### config.mk
export PLATFORM = asap7
export DESIGN_NAME = reset_seq
export DESIGN_NICKNAME = d
export VERILOG_FILES = /design/src/rtl/reset_seq_pkg.sv /design/src/rtl/reset_seq_btn_debounce.sv /design/src/rtl/reset_seq.sv
export SDC_FILE = /design/constraint.sdc
export NUM_CORES = 1
export LEC_CHECK = 0
export BUFFER_PORTS_ARGS = -buffer_cell BUFx2_ASAP7_75t_R
export CORE_MARGIN = 1.5
export CORE_UTILIZATION = 35
export CORNER = WC
export DETAILED_ROUTE_END_ITERATION = 10
export PLACE_DENSITY = 0.65
export SYNTH_ARGS = -nofsm -noshare
export SYNTH_HDL_FRONTEND = slang
export SYNTH_SLANG_ARGS = --single-unit
export TNS_END_PERCENT = 30
### constraint.sdc
# times in ps, capacitances in fF
create_clock -name clk50 -period 422 [get_ports clk50]
set_clock_uncertainty 5 [all_clocks]
set_input_delay 21.1 -clock clk50 [delete_from_list [all_inputs] [get_ports clk50]]
set_output_delay 21.1 -clock clk50 [all_outputs]
set_load 0.5 [all_outputs]
### src/rtl/reset_seq_pkg.sv
// reset_seq_pkg: shared state encoding and reset-cause codes for the reset sequencer.
package reset_seq_pkg;
  typedef enum logic [1:0] {HOLD, RELEASE, RUN} state_e;
  localparam logic [1:0] CAUSE_EXT = 2'b00;
  localparam logic [1:0] CAUSE_BTN = 2'b01;
  localparam logic [1:0] CAUSE_PLL = 2'b10;
  function automatic logic [1:0] cause_code(input logic ext, input logic pll_loss);
    return ext ? CAUSE_EXT : pll_loss ? CAUSE_PLL : CAUSE_BTN;
  endfunction
endpackage

### src/rtl/reset_seq_btn_debounce.sv
// btn_debounce: 2-flop synchroniser for the reset button plus optional debouncer.
// Debouncer is built only when RESET_SEQ_DEBOUNCE_EN is defined.
module btn_debounce #(
  parameter int unsigned DEB_W = 16
) (
  input  logic clk_i,
  input  logic rst_i,
  input  logic btn_n_i,
  output logic press_o
);
  logic [1:0] sync_q;
  logic       btn_s;
  always_ff @(posedge clk_i) begin
    if (rst_i) sync_q <= '0;
    else       sync_q <= {sync_q[0], btn_n_i};
  end
  assign btn_s = sync_q[1];
`ifdef RESET_SEQ_DEBOUNCE_EN
  logic             pressed_q;
  logic [DEB_W-1:0] cnt_q;
  logic             differ;
  // debounced level flips only after a full run of 2^DEB_W differing samples
  assign differ = (btn_s == pressed_q);
  always_ff @(posedge clk_i) begin
    if (rst_i) begin
      pressed_q <= 1'b0;
      cnt_q     <= '0;
    end else if (!differ) begin
      cnt_q     <= '0;
    end else if (&cnt_q) begin
      pressed_q <= ~pressed_q;
      cnt_q     <= '0;
    end else begin
      cnt_q     <= cnt_q + DEB_W'(1);
    end
  end
  assign press_o = pressed_q;
`else
  logic unused_deb_w;
  assign unused_deb_w = ^DEB_W;
  assign press_o = ~btn_s;
`endif
endmodule

### src/rtl/reset_seq.sv
// reset_seq: merges external reset, button and PLL lock; holds 2^HOLD_W cycles, then releases channels.
// Optional button debounce: define RESET_SEQ_DEBOUNCE_EN.
module reset_seq
  import reset_seq_pkg::*;
#(
  parameter int unsigned CHANNELS  = 2,
  parameter int unsigned HOLD_W    = 6,
  parameter int unsigned STAGE_GAP = 16,
  parameter int unsigned DEB_W     = 16
) (
  input  logic                clk50,
  input  logic                reset,
  input  logic                btn_n,
  input  logic                pll_locked,
  output logic [CHANNELS-1:0] rst_out,
  output logic                ready,
  output logic [1:0]          rst_cause
);
  localparam int unsigned GW = STAGE_GAP > 1 ? $clog2(STAGE_GAP) : 1;
  localparam int unsigned IW = $clog2(CHANNELS + 1);
  logic [1:0]          lock_q;
  logic                lock_s;
  logic                btn_press;
  logic                cause;
  state_e              state_q;
  logic [HOLD_W-1:0]   hold_q;
  logic [GW-1:0]       gap_q;
  logic [IW-1:0]       idx_q;
  logic [CHANNELS-1:0] rst_q;
  logic                ready_q;
  logic [1:0]          cause_q;
  btn_debounce #(.DEB_W(DEB_W)) u_btn (
    .clk_i  (clk50),
    .rst_i  (reset),
    .btn_n_i(btn_n),
    .press_o(btn_press)
  );
  assign lock_s = lock_q[1];
  assign cause  = reset | btn_press | ~lock_s;
  always_ff @(posedge clk50) begin
    if (reset) begin
      lock_q  <= '0;
      state_q <= HOLD;
      hold_q  <= '0;
      gap_q   <= '0;
      idx_q   <= '0;
      rst_q   <= '1;
      ready_q <= 1'b0;
      cause_q <= CAUSE_EXT;
    end else begin
      lock_q <= {lock_q[0], pll_locked};
      if (cause) begin
        state_q <= HOLD;
        hold_q  <= '0;
        gap_q   <= '0;
        idx_q   <= '0;
        rst_q   <= '1;
        ready_q <= 1'b0;
        cause_q <= cause_code(reset, ~lock_s);
      end else begin
        case (state_q)
          HOLD: begin
            if (&hold_q) begin
              rst_q[0] <= 1'b0;
              gap_q    <= '0;
              idx_q    <= IW'(1);
              state_q  <= (CHANNELS == 1) ? RUN : RELEASE;
              ready_q  <= (CHANNELS == 1);
            end else begin
              hold_q <= hold_q + HOLD_W'(1);
            end
          end
          RELEASE: begin
            if (gap_q == GW'(STAGE_GAP - 1)) begin
              rst_q <= rst_q & ~(CHANNELS'(1) << idx_q);
              gap_q <= '0;
              idx_q <= idx_q + IW'(1);
              if (idx_q == IW'(CHANNELS - 1)) begin
                state_q <= RUN;
                ready_q <= 1'b1;
              end
            end else begin
              gap_q <= gap_q + GW'(1);
            end
          end
          default: ;
        endcase
      end
    end
  end
  assign rst_out   = rst_q;
  assign ready     = ready_q;
  assign rst_cause = cause_q;
endmodule
Yosys cells after proc, flatten, opt, wreduce, memory -nomap -nowiden
Index checks and enable logic that the tools add are counted.
- input port bits: 4
- bits in registers: 23
- eq/ne operators: 6
- add/sub/neg operators: 3
- shifts and indexed selects: 1
- bitwise operators: 7
- reductions and logical operators: 9
- multiplexer cells: 16
- operators with widths (operator ; count):
    $mux 2 ; 5
    $mux 4 ; 2
    $pmux 2 s2 ; 2
    $pmux 4 s2 ; 1
    $add 6x1->6 const B ; 1
    $ne 2x2->1 const B ; 3
    $reduce_and 2->1 ; 3
    $reduce_and 6->1 ; 1
    $add 4x1->4 const B ; 1
    $eq 2x1->1 const B ; 2
    $eq 4x4->1 const B ; 1
    $mux 1 ; 4
    $pmux 1 s2 ; 2
    $reduce_and 4->1 ; 1
    $not 1->1 ; 3
    $reduce_and 3->1 ; 1
    $add 2x1->2 const B ; 1
    $and 2x2->2 ; 1
    $logic_not 2->1 ; 1
    $not 2->2 ; 1
    $or 1x1->1 ; 2
    $reduce_bool 2->1 ; 1
    $reduce_or 2->1 ; 1
    $shl 1x2->2 const A ; 1

Logic depth before layout (Yosys ltp)
Gate-level depths: netlist of run 1.
- depth in word-level cells: 5
- gate-level depth with buffers: 6
- gate-level depth less buffers: 4

Hierarchy
From an unflattened synthesis of run 1, not the netlist that was laid out.
- cells, all modules: 108
- area, all modules: 14.536 µm²
- modules (own cells, without submodules) (module ; sequential area each (µm²) ; area each (µm²) ; times used ; cells an instance):
    reset_seq ; 5.832 ; 13.661 ; 1 ; 103
    btn_debounce ; 0.583 ; 0.875 ; 1 ; 5

Worst setup path after synthesis of run 1
OpenSTA, ideal clock, no wires.
- path type: register -> register
- start point: reg gap_q[0]
- end point: reg idx_q[0]
- library setup time: 8.2 ps
- data arrival time: 319.8 ps
- period minus slack after synthesis: 333.0 ps
- buffers on the path: 1
- slack: 89.0 ps
- stages on the path, launching flop included: 5
- cells stage by stage: DFFHQNx1 -> OR4x1 -> OR4x1 -> OA211x2 -> BUFx3
- longest elaborated chain between the ends: 3
- ends and longest elaborated chain (item ; RTL line ; RTL):
    from (decl) ; reset_seq.sv:27 ; logic [GW-1:0] gap_q;
    from (signal assigned) ; reset_seq.sv:83 ; gap_q <= gap_q + GW'(1);
    $eq 4x4->1 ; reset_seq.sv:74 ; if (gap_q == GW'(STAGE_GAP - 1)) begin
    $ne 2x2->1 (no source line) ; -- ;
    $reduce_and 3->1 (no source line) ; -- ;
    to (signal assigned) ; reset_seq.sv:77 ; idx_q <= idx_q + IW'(1);
    to (decl) ; reset_seq.sv:28 ; logic [IW-1:0] idx_q;
Every way passes these cells.
A chain may end at the register's enable or synchronous reset.

Final worst setup path of run 1
- start point: reg gap_q[0]
- end point: reg idx_q[1]
Same word-level chain as after synthesis.

==> results of run 1 <==
layer usage:
layer	up-vias	track usage, %	wire (um)
M1	380	-	-
M2	478	7.10	96
M3	24	5.86	104
M4	9	1.47	12
M5	0	0.762	4
M6	0	0	0
M7	-	0	0
cell families (layout without fill, tap and decap cells):
logic type | count (synthesis) | in the layout
AND/OR/NAND/NOR | 35 | 35
AO/OA/AOI/OAI | 26 | 26
flip-flops | 22 | 22
buffers and inverters | 24 | 35
XOR/XNOR | 2 | 2
sequential cells by signal, summed over array words and instances, names as in the netlist:
| register | count |
|---|---|
| hold_q | 6 |
| gap_q | 4 |
| idx_q | 2 |
| lock_q | 2 |
| rst_cause | 2 |
| rst_out | 2 |
| state_q | 2 |
| u_btn.sync_q | 2 |
what timing repair did:
item | in CTS | in global routing
endpoints found under the hold margin | 5 | 0
gates resized for setup | 0 | 0
hold buffers | 8 | 0
setup buffers | 0 | 0
through the flow:
step	worst slack (ps)	area (um2)	instances	hold slack, ps
after floorplan	89.0	14.5	109	8.86
after global placement	87.2	15.5	154	42.1
after detailed placement	81.7	15.5	154	42.6
after CTS	73.0	16.3	166	11.1
after global routing	63.3	16.3	166	7.36
final	71.6	16.3	166	13.0
how the worst max path moves through the flow:
stage	endpoint	start	slack, ps
finish	idx_q[1]$_SDFFE_PP0P_	gap_q[0]$_SDFFE_PP0P_	72
detailed placement	idx_q[1]$_SDFFE_PP0P_	gap_q[0]$_SDFFE_PP0P_	82
floorplan	idx_q[0]$_SDFFE_PP0P_	gap_q[0]$_SDFFE_PP0P_	89
global placement	idx_q[1]$_SDFFE_PP0P_	gap_q[0]$_SDFFE_PP0P_	87
global route	idx_q[1]$_SDFFE_PP0P_	gap_q[0]$_SDFFE_PP0P_	63
CTS	hold_q[1]$_SDFFE_PP0P_	state_q[1]$_SDFFE_PP0P_	73
worst max-delay path, cell delays in order, from the launching register on:
cell and delay, ps:
DFFHQNx1 118, OR4x1 82, INVx1 26, AND4x1 61, OA21x2 40
area by class of cell:
cell class                 instances  area [um2]  area share [%]
multi-input combinational         63        6.44            39.5
timing repair buffer              16        1.17            7.14
tap                               46        1.34            8.21
clock inverter                     1      0.0729           0.446
clock buffer                       3       0.219            1.34
inverter                          15       0.671            4.11
sequential                        22        6.42            39.3
cell usage in the layout (no fill, tap or decap):
master / netlist / routed
AND4x1: 2 / 2
OR4x1: 3 / 3
BUFx2: 2 / 19
AOI211x1: 1 / 1
NOR2x1: 5 / 5
OR3x1: 6 / 6
NOR3x1: 2 / 2
AND2x2: 6 / 6
INVx1: 14 / 14
OA211x2: 6 / 6
OR2x2: 3 / 3
OAI21x1: 3 / 3
INVx2: 1 / 1
INVx3: 0 / 1
DFFHQNx1: 22 / 22
AND3x1: 5 / 5
NAND2x1: 3 / 3
AOI21x1: 5 / 5
AO21x1: 6 / 6
OA21x2: 5 / 5
XNOR2x2: 2 / 2
power by group through the flow:
stage / Sequential, W / Combinational [W] / Clock (W)
final: 0.0000491 / 0.00000292 / 0.0000219
after global routing: 0.0000492 / 0.00000309 / 0.0000241
after CTS: 0.0000491 / 0.00000290 / 0.0000224
after detailed placement: 0.0000512 / 0.00000197 / 0
after global placement: 0.0000512 / 0.00000194 / 0
after floorplan: 0.0000511 / 0.00000128 / 0
==> results.toml, run 1 <==
[run_status]
status = "complete, no violations"

[routing]
drtIter0Drc = 16
avgViaCountPerCell = 5.37
drc = 0
drtAntennaViolNets = 0
drt_pass1_iterations = 2
drt-wirelength-per-cell_um = 1.31
routed_wl_um = 217
num_vias = 891

[cells_and_area]
utilization_pct = 41.3
n_fill_cell = 182
drive_gt1_share_pct = 35.8
diodes = 0
syn_to_final_growth_pct = 12.7
fin_nets = 125

[global_route]
grt_start_max_net_pins = 14
gr-total-overflow = 0
grt_pass1_wl_um = 360
grt_use_total_pct = 3.12
grt_pass1_vias = 847

[synth]
ys_seq_area_share_pct = 44.3
syn_nets = 113
synthAdderAreaFrac_pct = 0
synth-seq-cells = 22
synth_area_leader_cell = "DFFHQNx1"
synth_comb_area_leader = "simple AND/OR/NAND/NOR gates"
synth_xor_area_share_pct = 2.21
synth-simple-area-share_pct = 22.6
synthesis.area_um2 = 14.5
yosys_warnings = 1
synth_compound_area_share_pct = 19.6
yosys-top-cells-area = "DFFHQNx1 44%, OA211x2 4.8%, INVx1 4.2%"
syn_inst = 109
ys.flop_type = "DFFHQNx1"
ys_types = 23
syn_area_per_cell_um2 = 0.133
ys_async_sr_fraction_pct = 0
netlist_top_cells_count = "22 x DFFHQNx1, 14 x INVx1"
synth_top_area_share_pct = 44.3
synth.most_common_cell = "DFFHQNx1"

[timing]
grt_setup_unrepaired = "false"
setup_viol = 0
finalCritPeriodShare_pct = 83.0
fin_crit_ps = 350
fmaxAchievable_mhz = 2850
final_hold_viol_count = 0
tightest_slew_ps = 125
final_max_slew_viol_count = 0
slew_headroom_pct = 61.1
setup-tns-final_ps = 0

[worst_setup_path]
worstPathRequired_ps = 470
cp-end-kind = "flop"
cp.arrival_ps = 399
worstSetupPathType = "reg -> reg"
reg2reg_depth = 4
worst_r2r_startpoint = "gap_q[0]$_SDFFE_PP0P_"
crit_path_max_fanout = 6
cp-start-kind = "flop"
r2r_setup_slack_ps = 72
r2r_end = "idx_q[1]$_SDFFE_PP0P_"

[pwr]
p_switching_w = 0.0000168
p_total_w = 0.0000740
power_frac_seq_pct = 66.4
vdd_drop_max_mv = 1.59
p_clk_share_pct = 29.6
combPwrFrac_pct = 4.0
powerDensity_nw_per_um2 = 4530
internal_power_w = 0.0000570
swShare_pct = 22.6
p_leak_nw = 197

[cts]
cts_tree = "done"
clkTransAtPathRegs_ps = 63
clk_path_buf_depth = 2
cts-buffers-inserted = 3
clock_latency_ps = 74
htree_levels = 1
cts.sinks = 22
cts_root_buf = "BUFx2"

[placement]
dp_hpwl_um = 153
place_congestion = 0.484
port_buffers = 8

[die]
start_util_pct = 36.6
die_h_um = 9.43
pin_count = 9
rows = 23
dieArea_um2 = 89.0
die_w_um = 9.43
fp.coreArea_um2 = 39.6

[worst_hold_path]
holdCritStartpoint = "pll_locked"
whs_path_depth = 4
hold_path_end = "lock_q[0]$_SDFF_PP0_"
hold_path_class = "in -> reg"

[run]
drv_cap = 0
(Power assumes the default switching activity.)
==> inputs of run 2 (changes only) <==
clock period = 340 ps   (was 422 ps; I/O delays follow)
==> run 2 against run 1 <==
Compared with the run above: fmax up 7.7%; wire length rose by 0.92%; sequential power rose by 24%; worst hold slack got worse by 2.3 ps; critical endpoint is now hold_q[1]$_SDFFE_PP0P_; cell count increased by 4.8%; highest routed layer unchanged; power is 25% higher; register-to-register slack worse by 57 ps; via count is 6.4% higher; combinational power increased by 25%; critical path type unchanged; first-iteration DRC count is 6.3% lower; largest cell class unchanged; die area unchanged.
==> results.toml, run 2 (same netlist as run 1, synthesis figures left out) <==
[run]
drv_cap = 0

[worst_setup_path]
crit_slowest_cell = "DFFHQNx1"
cp-end-kind = "flop"
crit_path_max_fanout = 4
r2r_setup_slack_ps = 15
worstPathRequired_ps = 389
cp-start-kind = "flop"
path_cells = "OR3x1 -> OA211x2 -> XNOR2x2 -> AND2x2"
cpPeakStageDelay_ps = 104
cp.arrival_ps = 374
reg2reg_depth = 4
worstSetupPathType = "reg -> reg"

[placement]
dpl.cell_count = 162
place_congestion = 0.486
dp_hpwl_um = 164
port_buffers = 8
placed_area_um2 = 16.1

[routing]
num_vias = 948
wl_m3_um = 107
avgViaCountPerCell = 5.45
drt-wirelength-per-cell_um = 1.26
wl_m4_um = 21
m2_length_um = 87
routed_wl_um = 219
drtIter0Drc = 15
drtAntennaViolNets = 0
drc = 0
drt_pass1_iterations = 3

[global_route]
grt_use_total_pct = 3.16
grt_start_max_net_pins = 14
grt_pass1_vias = 899
grt_pass1_wl_um = 367
gr-total-overflow = 0

[pwr]
p_leak_nw = 211
p_clk_share_pct = 29.9
combPwrFrac_pct = 4.0
powerDensity_nw_per_um2 = 5450
power_frac_seq_pct = 66.2
swShare_pct = 22.9
vdd_drop_max_mv = 1.62
internal_power_w = 0.0000708
p_switching_w = 0.0000211

[cells_and_area]
final_cell_mix = "26 x BUFx2, 22 x DFFHQNx1, 14 x INVx1"
largest-register = "hold_q"
drive_gt1_share_pct = 39.8
diodes = 0
top_regs = "hold_q x6, gap_q x4"
instances_no_fill = 174
syn_to_final_growth_pct = 16.8
largest_register_ffs = 6
fin_nets = 133
stdcell_area_um2 = 16.9
final_common_cell = "BUFx2"

[die]
start_util_pct = 36.6
die_w_um = 9.43
die_h_um = 9.43
pin_count = 9
dieArea_um2 = 89.0
rows = 23
fp.coreArea_um2 = 39.6

[cts]
cts.sinks = 22
clock_latency_ps = 73
post-cts-setup-buffer-count = 0
cts_resized = 0
clk_path_buf_depth = 2
htree_levels = 1
cts_root_buf = "BUFx2"
clkTransAtPathRegs_ps = 63
cts-buffers-inserted = 3
cts_tree = "done"
ctsHoldBuffers = 8

[timing]
setup-tns-final_ps = 0
tightest_slew_ps = 70.5
finalCritPeriodShare_pct = 95.6
fin_crit_ps = 325
final_hold_viol_count = 0
fmaxAchievable_mhz = 3080
slew_headroom_pct = 78.0
setup_viol = 0
grt_setup_unrepaired = "false"
final_max_slew_viol_count = 0

[worst_hold_path]
whs_path_depth = 4
hold_path_class = "in -> reg"

[run_status]
status = "complete, no violations"
run 2: cell types whose count changed in the layout (fill, tap and decap cells not counted):
cell	previous run	this run
BUFx2	19	26
BUFx3	0	1
run 2: worst paths after layout:
check / endpoint / from
min: lock_q[0]$_SDFF_PP0_ / pll_locked
max reg2reg: hold_q[1]$_SDFFE_PP0P_ / hold_q[5]$_SDFFE_PP0P_
max: hold_q[1]$_SDFFE_PP0P_ / hold_q[5]$_SDFFE_PP0P_
min reg2reg: lock_q[1]$_SDFF_PP0_ / lock_q[0]$_SDFF_PP0_
run 2: final cells by class:
type                       instances  area, um2
fill                             177       22.6
multi-input combinational         63       6.44
sequential                        22       6.42
timing repair buffer              24       1.76
tap                               46       1.34
inverter                          15      0.671
clock buffer                       3      0.219
clock inverter                     1     0.0729
run 2: power groups by stage:
stage	sequential (W)	combinational, W	clock (W)
4_1_cts	0.0000610	0.00000363	0.0000279
2_1_floorplan	0.0000635	0.00000155	0
3_5_place_dp	0.0000635	0.00000249	0
5_1_grt	0.0000611	0.00000384	0.0000297
3_3_place_gp	0.0000635	0.00000243	0
6_report	0.0000610	0.00000366	0.0000275
run 2: routing by layer:
metal,share of wire (%),track usage (%)
M7,0,0
M6,0,0
M5,1.4,0.619
M4,9.6,1.93
M3,49,6.31
M2,40,6.49
run 2: worst max-delay path: cells and delay by family (launching register included):
kind / cells / cell delay, ps
DFF: 1 / 104
and+or+nand+nor: 2 / 90
AOI/OAI and AO/OA: 1 / 60
xor gates and xnor gates: 1 / 46
run 2: per-stage QoR:
stage / worst slack, ps / total power (W) / hold slack (ps) / utilization, %
after global placement: 28.6 / 0.0000660 / 38.0 / 40.6
after detailed placement: 24.4 / 0.0000660 / 39.4 / 40.6
after CTS: 14.8 / 0.0000925 / 8.21 / 42.8
after floorplan: 6.98 / 0.0000650 / 4.76 / -
final: 14.8 / 0.0000922 / 10.7 / 42.8
after global routing: 5.04 / 0.0000947 / 5.54 / 42.8
==> inputs of run 3 (changes only) <==
CORE_MARGIN = 1   (was 1.5)
PLACE_DENSITY = 0.49   (was 0.65)
==> run 3 against run 2 <==
Compared with the run above: wire length is 1.4% lower; cell count is 0.57% lower; largest power group unchanged; via count is 5.1% lower; register-to-register slack worse by 2 ps.
==> results.toml, run 3 (same netlist as run 1, synthesis figures left out) <==
[timing]
setup-tns-final_ps = 0
setup_viol = 0
grt_setup_unrepaired = "false"
slew_headroom_pct = 63.5
final_max_slew_viol_count = 0
fmaxAchievable_mhz = 3060
final_hold_viol_count = 0
fin_crit_ps = 327
finalCritPeriodShare_pct = 96.1
tightest_slew_ps = 117

[worst_setup_path]
worstPathRequired_ps = 386
cp.arrival_ps = 373
cpPeakStageDelay_ps = 104
r2r_setup_slack_ps = 13
cp-end-kind = "flop"
worstSetupPathType = "reg -> reg"
crit_slowest_cell = "DFFHQNx1"
cp-start-kind = "flop"
critPathLaunch = "hold_q[0]$_SDFFE_PP0P_"
crit_cells = 4
reg2reg_depth = 4
worst_r2r_startpoint = "hold_q[0]$_SDFFE_PP0P_"
path_buf_inv = 0
crit_path_max_fanout = 4
path_cells = "OR3x1 -> OA211x2 -> XNOR2x2 -> AND2x2"
r2r_end = "hold_q[1]$_SDFFE_PP0P_"
worstSetupEndpoint = "hold_q[1]$_SDFFE_PP0P_"
crit_family = "flip-flops"

[cells_and_area]
syn_to_final_growth_pct = 16.5
largest_register_ffs = 6
final_cell_mix = "26 x BUFx2, 22 x DFFHQNx1, 14 x INVx1"
fin_nets = 132
top_regs = "hold_q x6, gap_q x4"
utilization_pct = 42.7
final_common_cell = "BUFx2"
largest-register = "hold_q"
drive_gt1_share_pct = 39.4
diodes = 0
instances_no_fill = 173

[routing]
num_vias = 900
drc = 0
drt-wirelength-per-cell_um = 1.25
drtAntennaViolNets = 0
drt_pass1_iterations = 3
drtIter0Drc = 7
routed_wl_um = 216
avgViaCountPerCell = 5.20

[cts]
cts_root_buf = "BUFx2"
cts_tree = "done"
cts-buffers-inserted = 3
cts.sinks = 22
clkTransAtPathRegs_ps = 61
cts_resized = 0
clk_path_buf_depth = 2
htree_levels = 1
clock_latency_ps = 72

[pwr]
vdd_drop_max_mv = 1.77
powerDensity_nw_per_um2 = 5570
p_leak_nw = 209

[die]
die_w_um = 8.43
die_h_um = 8.43
pin_count = 9
rows = 23
start_util_pct = 36.6
dieArea_um2 = 71.1
fp.coreArea_um2 = 39.6

[run_status]
status = "complete, no violations"

[placement]
port_buffers = 8
dpl.cell_count = 161
place_congestion = 0.472
dp_hpwl_um = 170

[global_route]
grt_use_total_pct = 4.26
gr-total-overflow = 0
grt_start_max_net_pins = 13
grt_pass1_vias = 909
grt_pass1_wl_um = 371

[worst_hold_path]
hold_path_class = "in -> reg"

[run]
drv_cap = 0
-- run 3: cell types whose count changed in the layout (fill, tap and decap cells not counted), sizes merged --
| cell | delta |
|---|---|
| INV | -1 |
-- run 3: worst min-delay path by stage --
stage | from | slack [ps] | end | cells after the start
after floorplan | reset | 5 | lock_q[1]$_SDFF_PP0_ | 1
after global placement | reset | 38 | lock_q[1]$_SDFF_PP0_ | 2
after detailed placement | reset | 39 | u_btn.sync_q[1]$_SDFF_PP0_ | 2
after CTS | btn_n | 12 | u_btn.sync_q[0]$_SDFF_PP0_ | 4
after global routing | btn_n | 9 | u_btn.sync_q[0]$_SDFF_PP0_ | 4
final | btn_n | 14 | u_btn.sync_q[0]$_SDFF_PP0_ | 4
-- run 3: cell type report --
type,count,area [um2]
sequential,22,6.42
fill,186,22.7
tap,46,1.34
timing repair buffer,23,1.68
inverter,15,0.671
multi-input combinational,63,6.44
clock buffer,4,0.335
-- run 3: metrics by stage --
step                area, um2  hold WS, ps  total power (W)  worst slack, ps
global placement         16.0         38.0        0.0000659             22.5
detailed placement       16.0         39.1        0.0000659             22.2
finish                   16.9         13.8        0.0000941             13.2
floorplan                14.5         4.76        0.0000650             6.98
global route             16.9         9.10        0.0000968             2.12
CTS                      16.9         12.0        0.0000948             13.5
-- run 3: layer usage --
metal	part of all wire, %	vias to the layer above	track usage [%]	wire length (um)
M7	0	-	0	0
M6	0	0	0	0
M5	1.9	0	0.756	4
M4	6.5	8	2.22	14
M3	50	29	8.99	109
M2	41	469	8.70	88
M1	-	394	-	-
-- run 3: tightest hold or removal path: stages --
cell    delay, ps
BUFx2          23
BUFx2          26
BUFx2          26
AND2x2         27
-- run 3: repair_timing --
action | 4_1_cts | 5_1_grt
setup buffers | 0 | 0
hold buffers | 8 | 0
endpoints found under the hold margin | 6 | 0
-- run 3: report_power, final --
group / internal (W) / total, W / switching, W
Sequential: 0.0000604 / 0.0000609 / 0.000000468
Clock: 0.0000113 / 0.0000296 / 0.0000183
Combinational: 0.00000217 / 0.00000356 / 0.00000125
